**src/rtl/dm_arbiter.sv**
```systemverilog
// Two-port arbiter in front of a single halfword data memory.
// Each accepted command runs IDLE -> BUSY -> DONE; a round-robin pointer breaks ties.
module dm_arbiter #(
    parameter logic [15:0] PROT_TOP = 16'h0004,
    parameter logic [15:0] MEM_TOP  = 16'h003E
) (
    input  logic        clk,
    input  logic        rst,
    input  logic        p0_req,
    input  logic        p0_we,
    input  logic [15:0] p0_addr,
    input  logic [15:0] p0_wdata,
    output logic        p0_gnt,
    output logic        p0_done,
    output logic        p0_err,
    output logic [15:0] p0_rdata,
    input  logic        p1_req,
    input  logic        p1_we,
    input  logic [15:0] p1_addr,
    input  logic [15:0] p1_wdata,
    output logic        p1_gnt,
    output logic        p1_done,
    output logic        p1_err,
    output logic [15:0] p1_rdata,
    output logic        mem_we,
    output logic [15:0] mem_addr,
    output logic [15:0] mem_din,
    input  logic [15:0] mem_dout
);

    localparam logic [1:0] ST_IDLE = 2'd0;
    localparam logic [1:0] ST_BUSY = 2'd1;
    localparam logic [1:0] ST_DONE = 2'd2;

    function automatic logic addr_readable(input logic [15:0] a);
        return (a <= MEM_TOP);
    endfunction

    function automatic logic addr_writable(input logic [15:0] a);
        return (a > PROT_TOP) && (a <= MEM_TOP);
    endfunction

    logic [1:0]  state_q,    state_d;
    logic        ptr_q,      ptr_d;
    logic        win_q,      win_d;
    logic        we_q,       we_d;
    logic [1:0]  gnt_q,      gnt_d;
    logic [1:0]  done_q,     done_d;
    logic [1:0]  err_q,      err_d;
    logic [15:0] rdata0_q,   rdata0_d;
    logic [15:0] rdata1_q,   rdata1_d;
    logic        mem_we_q,   mem_we_d;
    logic [15:0] mem_addr_q, mem_addr_d;
    logic [15:0] mem_din_q,  mem_din_d;

    logic [1:0]  req_s;
    logic        sel_s;
    logic        sel_we_s;
    logic [15:0] sel_addr_s;
    logic [15:0] sel_wdata_s;
    logic [15:0] rd_s;

    // Arbitration: a lone requester wins, a tie goes to the pointer.
    always_comb begin
        req_s = {p1_req, p0_req};
        if (req_s == 2'b11) begin
            sel_s = ptr_q;
        end else begin
            sel_s = req_s[1];
        end
        if (sel_s) begin
            sel_we_s    = p1_we;
            sel_addr_s  = p1_addr;
            sel_wdata_s = p1_wdata;
        end else begin
            sel_we_s    = p0_we;
            sel_addr_s  = p0_addr;
            sel_wdata_s = p0_wdata;
        end
    end

    // Next-state and next-output logic; memory strobes exist only while BUSY.
    always_comb begin
        state_d    = state_q;
        ptr_d      = ptr_q;
        win_d      = win_q;
        we_d       = we_q;
        gnt_d      = 2'b00;
        done_d     = 2'b00;
        err_d      = 2'b00;
        rdata0_d   = rdata0_q;
        rdata1_d   = rdata1_q;
        mem_we_d   = 1'b0;
        mem_addr_d = 16'h0000;
        mem_din_d  = 16'h0000;
        rd_s       = addr_readable(mem_addr_q) ? mem_dout : 16'h0000;
        case (state_q)
            ST_IDLE: begin
                if (|req_s) begin
                    state_d      = ST_BUSY;
                    win_d        = sel_s;
                    we_d         = sel_we_s;
                    gnt_d[sel_s] = 1'b1;
                    mem_addr_d   = sel_addr_s;
                    mem_din_d    = sel_wdata_s;
                    mem_we_d     = sel_we_s & addr_writable(sel_addr_s);
                end else begin
                    state_d = ST_IDLE;
                end
            end
            ST_BUSY: begin
                state_d       = ST_DONE;
                done_d[win_q] = 1'b1;
                err_d[win_q]  = we_q ? ~addr_writable(mem_addr_q) : ~addr_readable(mem_addr_q);
                if (!we_q) begin
                    if (win_q) begin
                        rdata1_d = rd_s;
                    end else begin
                        rdata0_d = rd_s;
                    end
                end else begin
                    rdata0_d = rdata0_q;
                end
            end
            ST_DONE: begin
                state_d = ST_IDLE;
                ptr_d   = ~win_q;
            end
            default: begin
                state_d = ST_IDLE;
            end
        endcase
    end

    // State and output registers, cleared asynchronously so reset aborts any transaction.
    always_ff @(posedge clk or posedge rst) begin
        if (rst) begin
            state_q    <= ST_IDLE;
            ptr_q      <= 1'b0;
            win_q      <= 1'b0;
            we_q       <= 1'b0;
            gnt_q      <= 2'b00;
            done_q     <= 2'b00;
            err_q      <= 2'b00;
            rdata0_q   <= 16'h0000;
            rdata1_q   <= 16'h0000;
            mem_we_q   <= 1'b0;
            mem_addr_q <= 16'h0000;
            mem_din_q  <= 16'h0000;
        end else begin
            state_q    <= state_d;
            ptr_q      <= ptr_d;
            win_q      <= win_d;
            we_q       <= we_d;
            gnt_q      <= gnt_d;
            done_q     <= done_d;
            err_q      <= err_d;
            rdata0_q   <= rdata0_d;
            rdata1_q   <= rdata1_d;
            mem_we_q   <= mem_we_d;
            mem_addr_q <= mem_addr_d;
            mem_din_q  <= mem_din_d;
        end
    end

    assign p0_gnt   = gnt_q[0];
    assign p1_gnt   = gnt_q[1];
    assign p0_done  = done_q[0];
    assign p1_done  = done_q[1];
    assign p0_err   = err_q[0];
    assign p1_err   = err_q[1];
    assign p0_rdata = rdata0_q;
    assign p1_rdata = rdata1_q;
    assign mem_we   = mem_we_q;
    assign mem_addr = mem_addr_q;
    assign mem_din  = mem_din_q;

endmodule
```
**config.mk**
```make
export PLATFORM = ihp-sg13g2
export DESIGN_NAME = dm_arbiter
export DESIGN_NICKNAME = d
export VERILOG_FILES = /design/src/rtl/dm_arbiter.sv
export SDC_FILE = /design/constraint.sdc
export NUM_CORES = 1
export LEC_CHECK = 0
export ABC_AREA = 1
export BUFFER_PORTS_ARGS = -buffer_cell sg13g2_buf_2
export CORE_MARGIN = 20
export CORE_UTILIZATION = 44
export DETAILED_ROUTE_END_ITERATION = 10
export GPL_ROUTABILITY_DRIVEN = 0
export HOLD_SLACK_MARGIN = 0.05
export PLACE_DENSITY = 0.74
export SKIP_LAST_GASP = 1
export SYNTH_ARGS = -nofsm -noshare
export SYNTH_HDL_FRONTEND = slang
export SYNTH_SLANG_ARGS = --single-unit
```
**constraint.sdc**
```tcl
create_clock -name clk -period 1.72 [get_ports clk]
set_input_delay 0.172 -clock clk [delete_from_list [all_inputs] [get_ports clk]]
set_output_delay 0.172 -clock clk [all_outputs]
set_load 0.01 [all_outputs]
```
Word level (Yosys, flattened, before mapping)
Cells that the tools add are included.

Flip-flop bits (word level): 76. Bits of input ports: 86. Output and inout port bits: 71. Word-level logic and storage cells: 60.

Order comparisons: 8. Equality and inequality tests: 3. Mux-type cells: 22. Bitwise gates (word level): 6. Reduce and logical (&&, ||, !) cells: 9.

Operator list (number): $mux 16 (7); $gt 16x3->1 const B (2); $le 16x6->1 const B (2); $mux 1 (8); $mux 2 (4); $reduce_and 3->1 (2); $eq 2x2->1 const B (2); $logic_and 1x1->1 (4); $lt 1x2->1 const B (2); $not 1->1 (4); $pmux 2 s2 (1); $and 2x2->2 (1); $demux 1 s1 (2); $eq 2x1->1 const B (1); $ge 1x1->1 const B (2); $logic_not 2->1 (1); $reduce_and 2->1 (1); $reduce_or 2->1 (1); $and 1x1->1 (1).

Depth between registers and ports, before layout
Gate-level depths: netlist (run 1).

Depth in word-level cells: 8. Depth in mapped cells: 10. Mapped depth without buffers: 10.

Least setup slack after synthesis (run 1)
OpenSTA, ideal clock, no wires.

Kind: register to register. Start: register ptr_q. End: register mem_we_q (netlist: mem_we). Setup time: 0.120 ns. Data arrival time: 0.847 ns. Data required time: 1.600 ns. Slack: 0.752 ns. Cell stages (with the launch flop): 10. Path buffers: 1. Clock period less this slack: 0.968 ns. Cells stage by stage: dfrbpq_1 inv_4 nand2_2 nand2_2 buf_8 nand2_1 nand3_1 nor2_2 nand3_1 nor2_1.

Word-level cells in the longest chain between the ends: 7. Elaborated cells between the ends (all ways): 9. Those cells by class: order compare: 2; mux: 5; bitwise: 1; reduce/logical: 1.

Ends and longest elaborated chain: from (decl) (line 44) `logic ptr_q, ptr_d;`; from (signal assigned) (line 152) `ptr_q <= ptr_d;`; $mux 1 * (line 66) `if (req_s == 2'b11) begin`; $mux 16 (line 71) `if (sel_s) begin`; $gt 16x3->1 / $le 16x6->1 (equally long branches) (line 40) `return (a > PROT_TOP) && (a <= MEM_TOP);`; $logic_and 1x1->1 (line 40); $and 1x1->1 * (line 106) `mem_we_d = sel_we_s & addr_writable(sel_addr_s);`; $mux 1 * (line 99) `if (|req_s) begin`; $mux 1 * (line 97) `case (state_q)`; net mem_we_d (line 52) `logic mem_we_q, mem_we_d;`; to (signal assigned) (line 160) `mem_we_q <= mem_we_d;`; to (decl) (line 52).

The timed path passes the listed nets; every way through them passes the cells marked *. A chain may end at the register's enable or synchronous reset.

Worst setup path after layout (run 1)
Start: register state_q[1]. End: register mem_din_q[8] (netlist: mem_din[8]).

Word-level cells in the longest chain between the ends: 2.

Ends and longest elaborated chain: from (decl) (line 43) `logic [1:0] state_q, state_d;`; from (signal assigned) (line 151) `state_q <= state_d;`; $logic_not 2->1 (line 97); $mux 16 (line 97); net mem_din_d[8] (line 54) `logic [15:0] mem_din_q, mem_din_d;`; to (signal assigned) (line 162) `mem_din_q <= mem_din_d;`; to (decl) (line 54).

The timed path passes the listed nets, and every way through them passes these cells.

==> flow_summary.ini, run 1 <==
[logic_synthesis]
ys_ff_latch = 76
postSynthAreaPerCell_um2 = 16.1
syn_area_um2 = 6270
synth-main-ff-cell = dfrbpq_1
synthesis.instances = 390
synth-seq-area-share_pct = 59.4
synth_cell_types = 23
synth_fp_nets = 476
yosys_warnings = 1

[route]
routed_wl_mm = 15.3
drt_iter0_markers = 145
drt-vias-per-instance = 5.10
ant_nets = 0
drt_drc_violations_left = 0
via_count = 3159
dr.pass1.iters = 4
wl_per_cell_um = 24.6
wl_metal4_um = 168
metal3_length_mm = 6.57
wl_metal2_mm = 8.54

[timing]
relSlewSlack_pct = 85.5
fin_skew_ns = 0.00304
slew_viol_final = 0
rsz0062_at_grt = no
setup_viol = 0
worst_pin_slew_ns = 0.365
max_freq_mhz = 656
finalSetupTns_ns = 0
min_period_ns = 1.53
period_share_pct = 88.7
hold_violations = 0
drv_fanout = 1

[layout]
diodes = 0
final_area_um2 = 8730
multi_input_area_um2 = 2000
fill_cells = 676
final_common_cell = buf_2
syn2layout_area_growth_pct = 39.3
seqCellArea_um2 = 3720
layout_common_cells = buf_2 (157), dfrbpq_1 (76), nand2_1 (75)
nNetsFinal = 704
drive_gt1_share_pct = 32.6

[clocking]
insertion_delay_ns = 0.33
cts_buffers = 17
cts-root-buf = buf_4
cts_tree = done
ctsLongestPathBuffers = 2
cts_num_sinks = 76
cts.clk_slew.worst_paths_ns = 0.03
htree_levels = 4
cts_resized = 0

[global_routing]
grt-ovfl-total = 0
grt_pass1_vias = 3304
grt_pass1_wl_mm = 22.8
grtUsageTotal_pct = 8.11
grt_start_max_net_pins = 17
antenna_found_initial = 0

[critical_path]
endpoint = mem_din[8]
regToRegStartpoint = state_q[1]
cp_data_arrival_time_ns = 1.74
required_ns = 1.93
crit_fanout = 8
crit_start = state_q[1]
cp-start-kind = register
timing.rr.end = mem_din[8]
path_class = register to register
rrSetupSlack_ns = 0.19
rr_worst_depth = 9
end_kind = register

[placement]
io_buffers = 156
dpl_cell_area_um2 = 7770
place_hpwl_mm = 12.0

[floorplanning]
rows = 30
io-pin-count = 157
die_area_um2 = 25400
core_um2 = 13500
die_height_um = 159
initial_core_util_pct = 46.4
n_tap_cell = 0
die_w_um = 159

[worst_hold_path]
hp-class = primary input to register

[power]
vdd_ir_drop_max_uv = 12900
power_density_nw_per_um2 = 713
leakagePower_nw = 363

[outcome]
outcome = finished with violations
violations = fanout limit

[flow_run]
max_cap_violations = 0
## worst min-delay path by stage
| stage | endpoint | cells past startpoint | startpoint | slack (ns) |
|---|---|---|---|---|
| 2_1_floorplan | state_q[1] | 2 | state_q[0] | 0.27 |
| 3_3_place_gp | state_q[1] | 2 | state_q[0] | 0.28 |
| 3_5_place_dp | p1_rdata[5] | 2 | p1_rdata[5] | 0.29 |
| 4_1_cts | mem_addr[14] | 3 | p1_addr[14] | 0.05 |
| 5_1_grt | mem_addr[10] | 5 | p0_addr[10] | 0.06 |
| 6_report | mem_addr[14] | 3 | p1_addr[14] | 0.06 |
## per-stage QoR
step / instances / utilization [%] / setup slack [ns] / total power, mW / hold WS [ns]
floorplan: 390 / - / 0.0190 / 4.21 / 0.266
global placement: 566 / 57.6 / 0.542 / 4.91 / 0.277
detailed placement: 566 / 57.6 / 0.484 / 4.95 / 0.289
CTS: 620 / 64.7 / 0.213 / 6.26 / 0.0538
global route: 620 / 64.7 / 0.0806 / 6.52 / 0.0607
finish: 620 / 64.7 / 0.195 / 6.22 / 0.0643
## Yosys cell counts (5+ instances only)
master,count,area (um2)
nor2b_1,19,172
nand2b_1,16,145
nor2_1,30,218
dfrbpq_1,76,3720
nand2_1,75,544
o21ai_1,53,481
inv_1,63,343
nand3_1,11,99.8
buf_2,8,72.6
nor2_2,5,54.4
nand2_2,11,120
## metal layers
layer	share of wire [%]	global-route usage (%)
Metal2	56	20.7
Metal3	43	12.7
Metal5	0	0
Metal4	1.1	0
## what timing repair did
action	4_1_cts	5_1_grt
setup buffers	0	0
setup endpoints to repair	0	0
endpoints found under the hold margin	17	0
hold buffers	33	0
## cells by family (layout without fill, tap and decap cells)
group,count (synthesis),count (layout),synth area share (%)
compound gates,57,57,8.43
buf+inv,81,311,8.57
flops,76,76,59.4
simple gates,176,176,23.6
## critical path, cell delays in order (launching register included)
cell and delay, ns:
dfrbpq_1 0.19, inv_2 0.03, nand2_2 0.07, a21oi_2 0.19
inv_4 0.07, nor2_2 0.11, buf_1 0.19, nand2_1 0.09
o21ai_1 0.06, dlygate4sd3_1 0.40
## report_power, final
part           switching (mW)  internal, mW
registers               0.182          3.24
logic                   0.903         0.750
clock network           0.443         0.706
## sequential cells by signal (all words and copies together) (netlist names)
| name | count |
|---|---|
| done_q | 2 |
| err_q | 2 |
| gnt_q | 2 |
| mem_addr | 16 |
| mem_din | 16 |
| mem_we | 1 |
| p0_rdata | 16 |
| p1_rdata | 16 |
| ptr_q | 1 |
| state_q | 2 |
| we_q | 1 |
| win_q | 1 |
## layout make-up
type,count,area share [%]
Clock inverter,4,0.249
Inverter,68,4.47
Timing Repair Buffer,222,25.2
Clock buffer,17,4.49
Sequential cell,76,42.7
Multi-Input combinational cell,233,23.0
Power figures use the tool's default switching activity.
==> run 2, diff against run 1 <==
--- a/config.mk
+++ b/config.mk
@@ -7,12 +7,15 @@
 export LEC_CHECK = 0
 export ABC_AREA = 1
 export BUFFER_PORTS_ARGS = -buffer_cell sg13g2_buf_2
+export CELL_PAD_IN_SITES_DETAIL_PLACEMENT = 0
+export CELL_PAD_IN_SITES_GLOBAL_PLACEMENT = 1
 export CORE_MARGIN = 20
-export CORE_UTILIZATION = 44
+export CORE_UTILIZATION = 34
+export CTS_BUF_LIST = sg13g2_buf_4 sg13g2_buf_8 sg13g2_buf_16
 export DETAILED_ROUTE_END_ITERATION = 10
 export GPL_ROUTABILITY_DRIVEN = 0
 export HOLD_SLACK_MARGIN = 0.05
-export PLACE_DENSITY = 0.74
+export PLACE_DENSITY = 0.75
 export SKIP_LAST_GASP = 1
 export SYNTH_ARGS = -nofsm -noshare
 export SYNTH_HDL_FRONTEND = slang
==> flow_summary.ini, run 2 (synthesis results as in run 1) <==
[route]
drt_drc_violations_left = 0
dr.pass1.iters = 4
routed_wl_mm = 15.7
via_count = 3289
drt-vias-per-instance = 4.85
wl_per_cell_um = 23.2
drt_iter0_markers = 153
ant_nets = 0

[clocking]
cts_tree = done
insertion_delay_ns = 0.46
cts_num_sinks = 76
cts_buffers = 17
ctsLongestPathBuffers = 2
cts.clk_slew.worst_paths_ns = 0.03
htree_levels = 4
cts-root-buf = buf_4
cts_resized = 0

[global_routing]
grt_start_max_net_pins = 17
top_usage_layer = Metal2
grt_pass1_wl_mm = 23.8
antenna_found_initial = 0
grt-ovfl-total = 0
grt_util_metal4_pct = 0
grt_pass1_vias = 3545
grt_util_metal2_pct = 16.8
grt_util_metal3_pct = 11.5
grtUsageTotal_pct = 6.92

[timing]
worst_pin_slew_ns = 0.349
relSlewSlack_pct = 86.1
setup_viol = 0
slew_viol_final = 0
holdWs_ns = 0.0581
rsz0062_at_grt = no
min_period_ns = 1.52
max_freq_mhz = 656
period_share_pct = 88.6
fin_skew_ns = 0.00629
hold_violations = 0
drv_fanout = 1
finalSetupTns_ns = 0

[critical_path]
required_ns = 2.05
crit_start = state_q[1]
timing.rr.end = mem_din[13]
crit_fanout = 8
cp_data_arrival_time_ns = 1.86
end_kind = register
rr_worst_depth = 9
rrSetupSlack_ns = 0.20
cp-start-kind = register
path_class = register to register
regToRegStartpoint = state_q[1]
endpoint = mem_din[13]

[layout]
syn2layout_area_growth_pct = 59.3
drive_gt1_share_pct = 30.1
layout_common_cells = buf_2 (159), dlygate4sd3_1 (86), dfrbpq_1 (76)
diodes = 0
final_common_cell = buf_2
nNetsFinal = 762
fill_cells = 969

[outcome]
violations = fanout limit
outcome = finished with violations

[floorplanning]
die_height_um = 176
die_w_um = 176
io-pin-count = 157
n_tap_cell = 0
die_area_um2 = 30900
core_um2 = 17900
rows = 35
initial_core_util_pct = 35.0

[worst_hold_path]
hp-class = primary input to register

[power]
p_total_mw = 7.20
vdd_ir_drop_max_uv = 5770
leakagePower_nw = 584
power_density_nw_per_um2 = 721

[flow_run]
max_cap_violations = 0

[placement]
io_buffers = 156
place_hpwl_mm = 12.3
==> run 2: final cells by class <==
cell class	instances	area (um2)	share of cell area [%]
multi-input cells	233	2000	20.1
clock buffers	17	740	7.42
flip-flops and latches	76	3720	37.3
repair buffers	280	3100	31.1
clock inverters	4	21.8	0.218
inverters	68	390	3.91
==> run 2: per-layer routing <==
layer / part of all wire, % / routed length [um]
Metal2: 52 / 8240
Metal3: 47 / 7370
Metal4: 0.81 / 127
Metal5: 0 / 0
==> run 2: critical path: stages (launching register included) <==
cell,delay [ns]
dfrbpq_1,0.19
inv_2,0.03
nand2_2,0.07
a21oi_2,0.10
inv_4,0.07
nor2_2,0.08
nand2_1,0.05
dlygate4sd3_1,0.38
o21ai_1,0.04
dlygate4sd3_1,0.38
==> run 2: timing repair <==
item	4_1_cts	5_1_grt
endpoints found under the setup margin	0	1
hold buffers	86	0
setup buffers	0	1
endpoints found under the hold margin	67	0
==> run 2: power by group <==
part | switching, mW | internal, mW
Sequential | 0.177 | 3.23
Combinational | 0.911 | 0.887
Clock | 0.566 | 1.43
==> run 2: metrics by stage <==
| stage | area (um2) | worst slack [ns] | utilization (%) | instances |
|---|---|---|---|---|
| floorplan | 6270 | 0.0190 | - | 390 |
| detailed placement | 7810 | 0.490 | 43.6 | 570 |
| CTS | 9970 | 0.0815 | 55.7 | 677 |
| global route | 9980 | 0.100 | 55.7 | 678 |
| finish | 9980 | 0.197 | 55.7 | 678 |
| global placement | 7810 | 0.540 | 43.6 | 570 |
==> run 2: worst min-delay path by stage <==
stage	startpoint	to	slack, ns	depth (start not counted)
after floorplan	state_q[0]	state_q[1]	0.27	2
after global placement	state_q[0]	state_q[1]	0.27	2
after detailed placement	state_q[0]	state_q[1]	0.28	2
after CTS	p0_we	mem_we	0.05	7
after global routing	p0_we	mem_we	0.06	7
final	p0_we	mem_we	0.06	7
==> run 3, diff against run 2 <==
--- a/config.mk
+++ b/config.mk
@@ -9,6 +9,7 @@
 export BUFFER_PORTS_ARGS = -buffer_cell sg13g2_buf_2
 export CELL_PAD_IN_SITES_DETAIL_PLACEMENT = 0
 export CELL_PAD_IN_SITES_GLOBAL_PLACEMENT = 1
+export CORE_ASPECT_RATIO = 1.1
 export CORE_MARGIN = 20
 export CORE_UTILIZATION = 34
 export CTS_BUF_LIST = sg13g2_buf_4 sg13g2_buf_8 sg13g2_buf_16
==> flow_summary.ini, run 3 (synthesis results as in run 1) <==
[outcome]
outcome = finished with violations
violations = fanout limit

[layout]
fin_cells = 676
nNetsFinal = 760
final_common_cell = buf_2
drive_gt1_share_pct = 29.9
layout_common_cells = buf_2 (157), dlygate4sd3_1 (87), dfrbpq_1 (76)
syn2layout_area_growth_pct = 59.2
diodes = 0

[power]
vdd_ir_drop_max_uv = 14400
leakagePower_nw = 560
power_density_nw_per_um2 = 724

[timing]
min_period_ns = 1.55
worst_pin_slew_ns = 0.381
rsz0062_at_grt = no
drv_fanout = 1
setup_viol = 0
slew_viol_final = 0
period_share_pct = 90.3
fin_skew_ns = 0.00351
max_freq_mhz = 644
relSlewSlack_pct = 84.8
hold_violations = 0
finalSetupTns_ns = 0

[critical_path]
required_ns = 2.05
cp_data_arrival_time_ns = 1.89
crit_fanout = 8
critPathMaxStageDelay_ns = 0.40
path_class = register to register
rrSetupSlack_ns = 0.17
end_kind = register
cp_slowest_cell = dlygate4sd3_1
cp-start-kind = register
crit_chain = inv_2, nand2_2, a21oi_2, inv_4, nor2_2, buf_1, nand2_1, o21ai_1, dlygate4sd3_1

[floorplanning]
io-pin-count = 157
n_tap_cell = 0
die_height_um = 182
die_area_um2 = 30900
die_w_um = 169
core_um2 = 17600
rows = 36
initial_core_util_pct = 35.7

[global_routing]
grt_pass1_wl_mm = 24.5
grt-ovfl-total = 0
grt_start_max_net_pins = 17
grtUsageTotal_pct = 7.19
antenna_found_initial = 0
grt_pass1_vias = 3515

[clocking]
cts_tree = done
insertion_delay_ns = 0.45
cts_setup_buffers = 0
cts_buffers = 17
cts-root-buf = buf_4
cts.clk_slew.worst_paths_ns = 0.03
holdBufCountCts = 87
ctsLongestPathBuffers = 2
htree_levels = 4
cts_num_sinks = 76
cts_resized = 0

[route]
ant_nets = 0
drt_drc_violations_left = 0
drt-vias-per-instance = 4.93
via_count = 3336
dr.pass1.iters = 4
wl_per_cell_um = 24.3
routed_wl_mm = 16.4
drt_iter0_markers = 115

[placement]
io_buffers = 156
place_hpwl_mm = 12.5
place_inst = 568

[worst_hold_path]
hp-class = primary input to register

[flow_run]
max_cap_violations = 0
==> run 3: cell count changes in the layout (fill, tap and decap cells not counted) <==
cell and delta:
buf_2 -2, buf_1 -1, dlygate4sd3_1 +1
==> run 3: worst paths after layout <==
| kind | from | to | cells past startpoint |
|---|---|---|---|
| min reg2reg | state_q[0] | state_q[1] | 2 |
| max reg2reg | state_q[1] | mem_din[8] | 9 |
| min in group asynchronous | rst | p0_rdata[1] | 3 |
| max in group asynchronous | rst | mem_addr[0] | 5 |
| min | p1_addr[13] | mem_we | 7 |
| max | state_q[1] | mem_din[8] | 9 |
==> run 3: cell type report <==
| type | count | area (um2) |
|---|---|---|
| flip-flops and latches | 76 | 3720 |
| clock buffers | 17 | 740 |
| fillers | 958 | 7600 |
| multi-input cells | 233 | 2000 |
| repair buffers | 278 | 3090 |
| clock inverters | 4 | 21.8 |
| inverters | 68 | 390 |
==> run 3: power breakdown <==
part / internal [mW] / switching [mW]
combinational: 0.879 / 0.909
sequential: 3.23 / 0.193
clock: 1.43 / 0.580
total: 5.54 / 1.68
==> run 3: metal layers <==
layer	part of all wire, %	vias to the layer above	GRT usage (%)	wire (um)
Metal2	55	1466	18.0	8990
Metal4	1.9	2	0.265	318
Metal1	-	1825	-	-
Metal3	43	43	11.2	7120
Metal5	0.043	-	0	7
==> run 3: worst max-delay path: cells and delay by family (launching register included) <==
| family | cells | cell delay, ns |
|---|---|---|
| flip-flops | 1 | 0.20 |
| AO/OA/AOI/OAI | 2 | 0.23 |
| AND/OR/NAND/NOR | 3 | 0.30 |
| buffers and inverters | 4 | 0.72 |
==> run 3: through the flow <==
stage / util, % / power [mW] / worst slack [ns] / cell area (um2) / hold WS, ns
after detailed placement: 44.3 / 4.96 / 0.482 / 7790 / 0.281
after global placement: 44.3 / 4.93 / 0.506 / 7790 / 0.275
after CTS: 56.8 / 7.27 / 0.190 / 9970 / 0.0513
after floorplan: - / 4.21 / 0.0190 / 6270 / 0.266
final: 56.8 / 7.22 / 0.166 / 9970 / 0.0639
after global routing: 56.8 / 7.55 / 0.0652 / 9970 / 0.0675
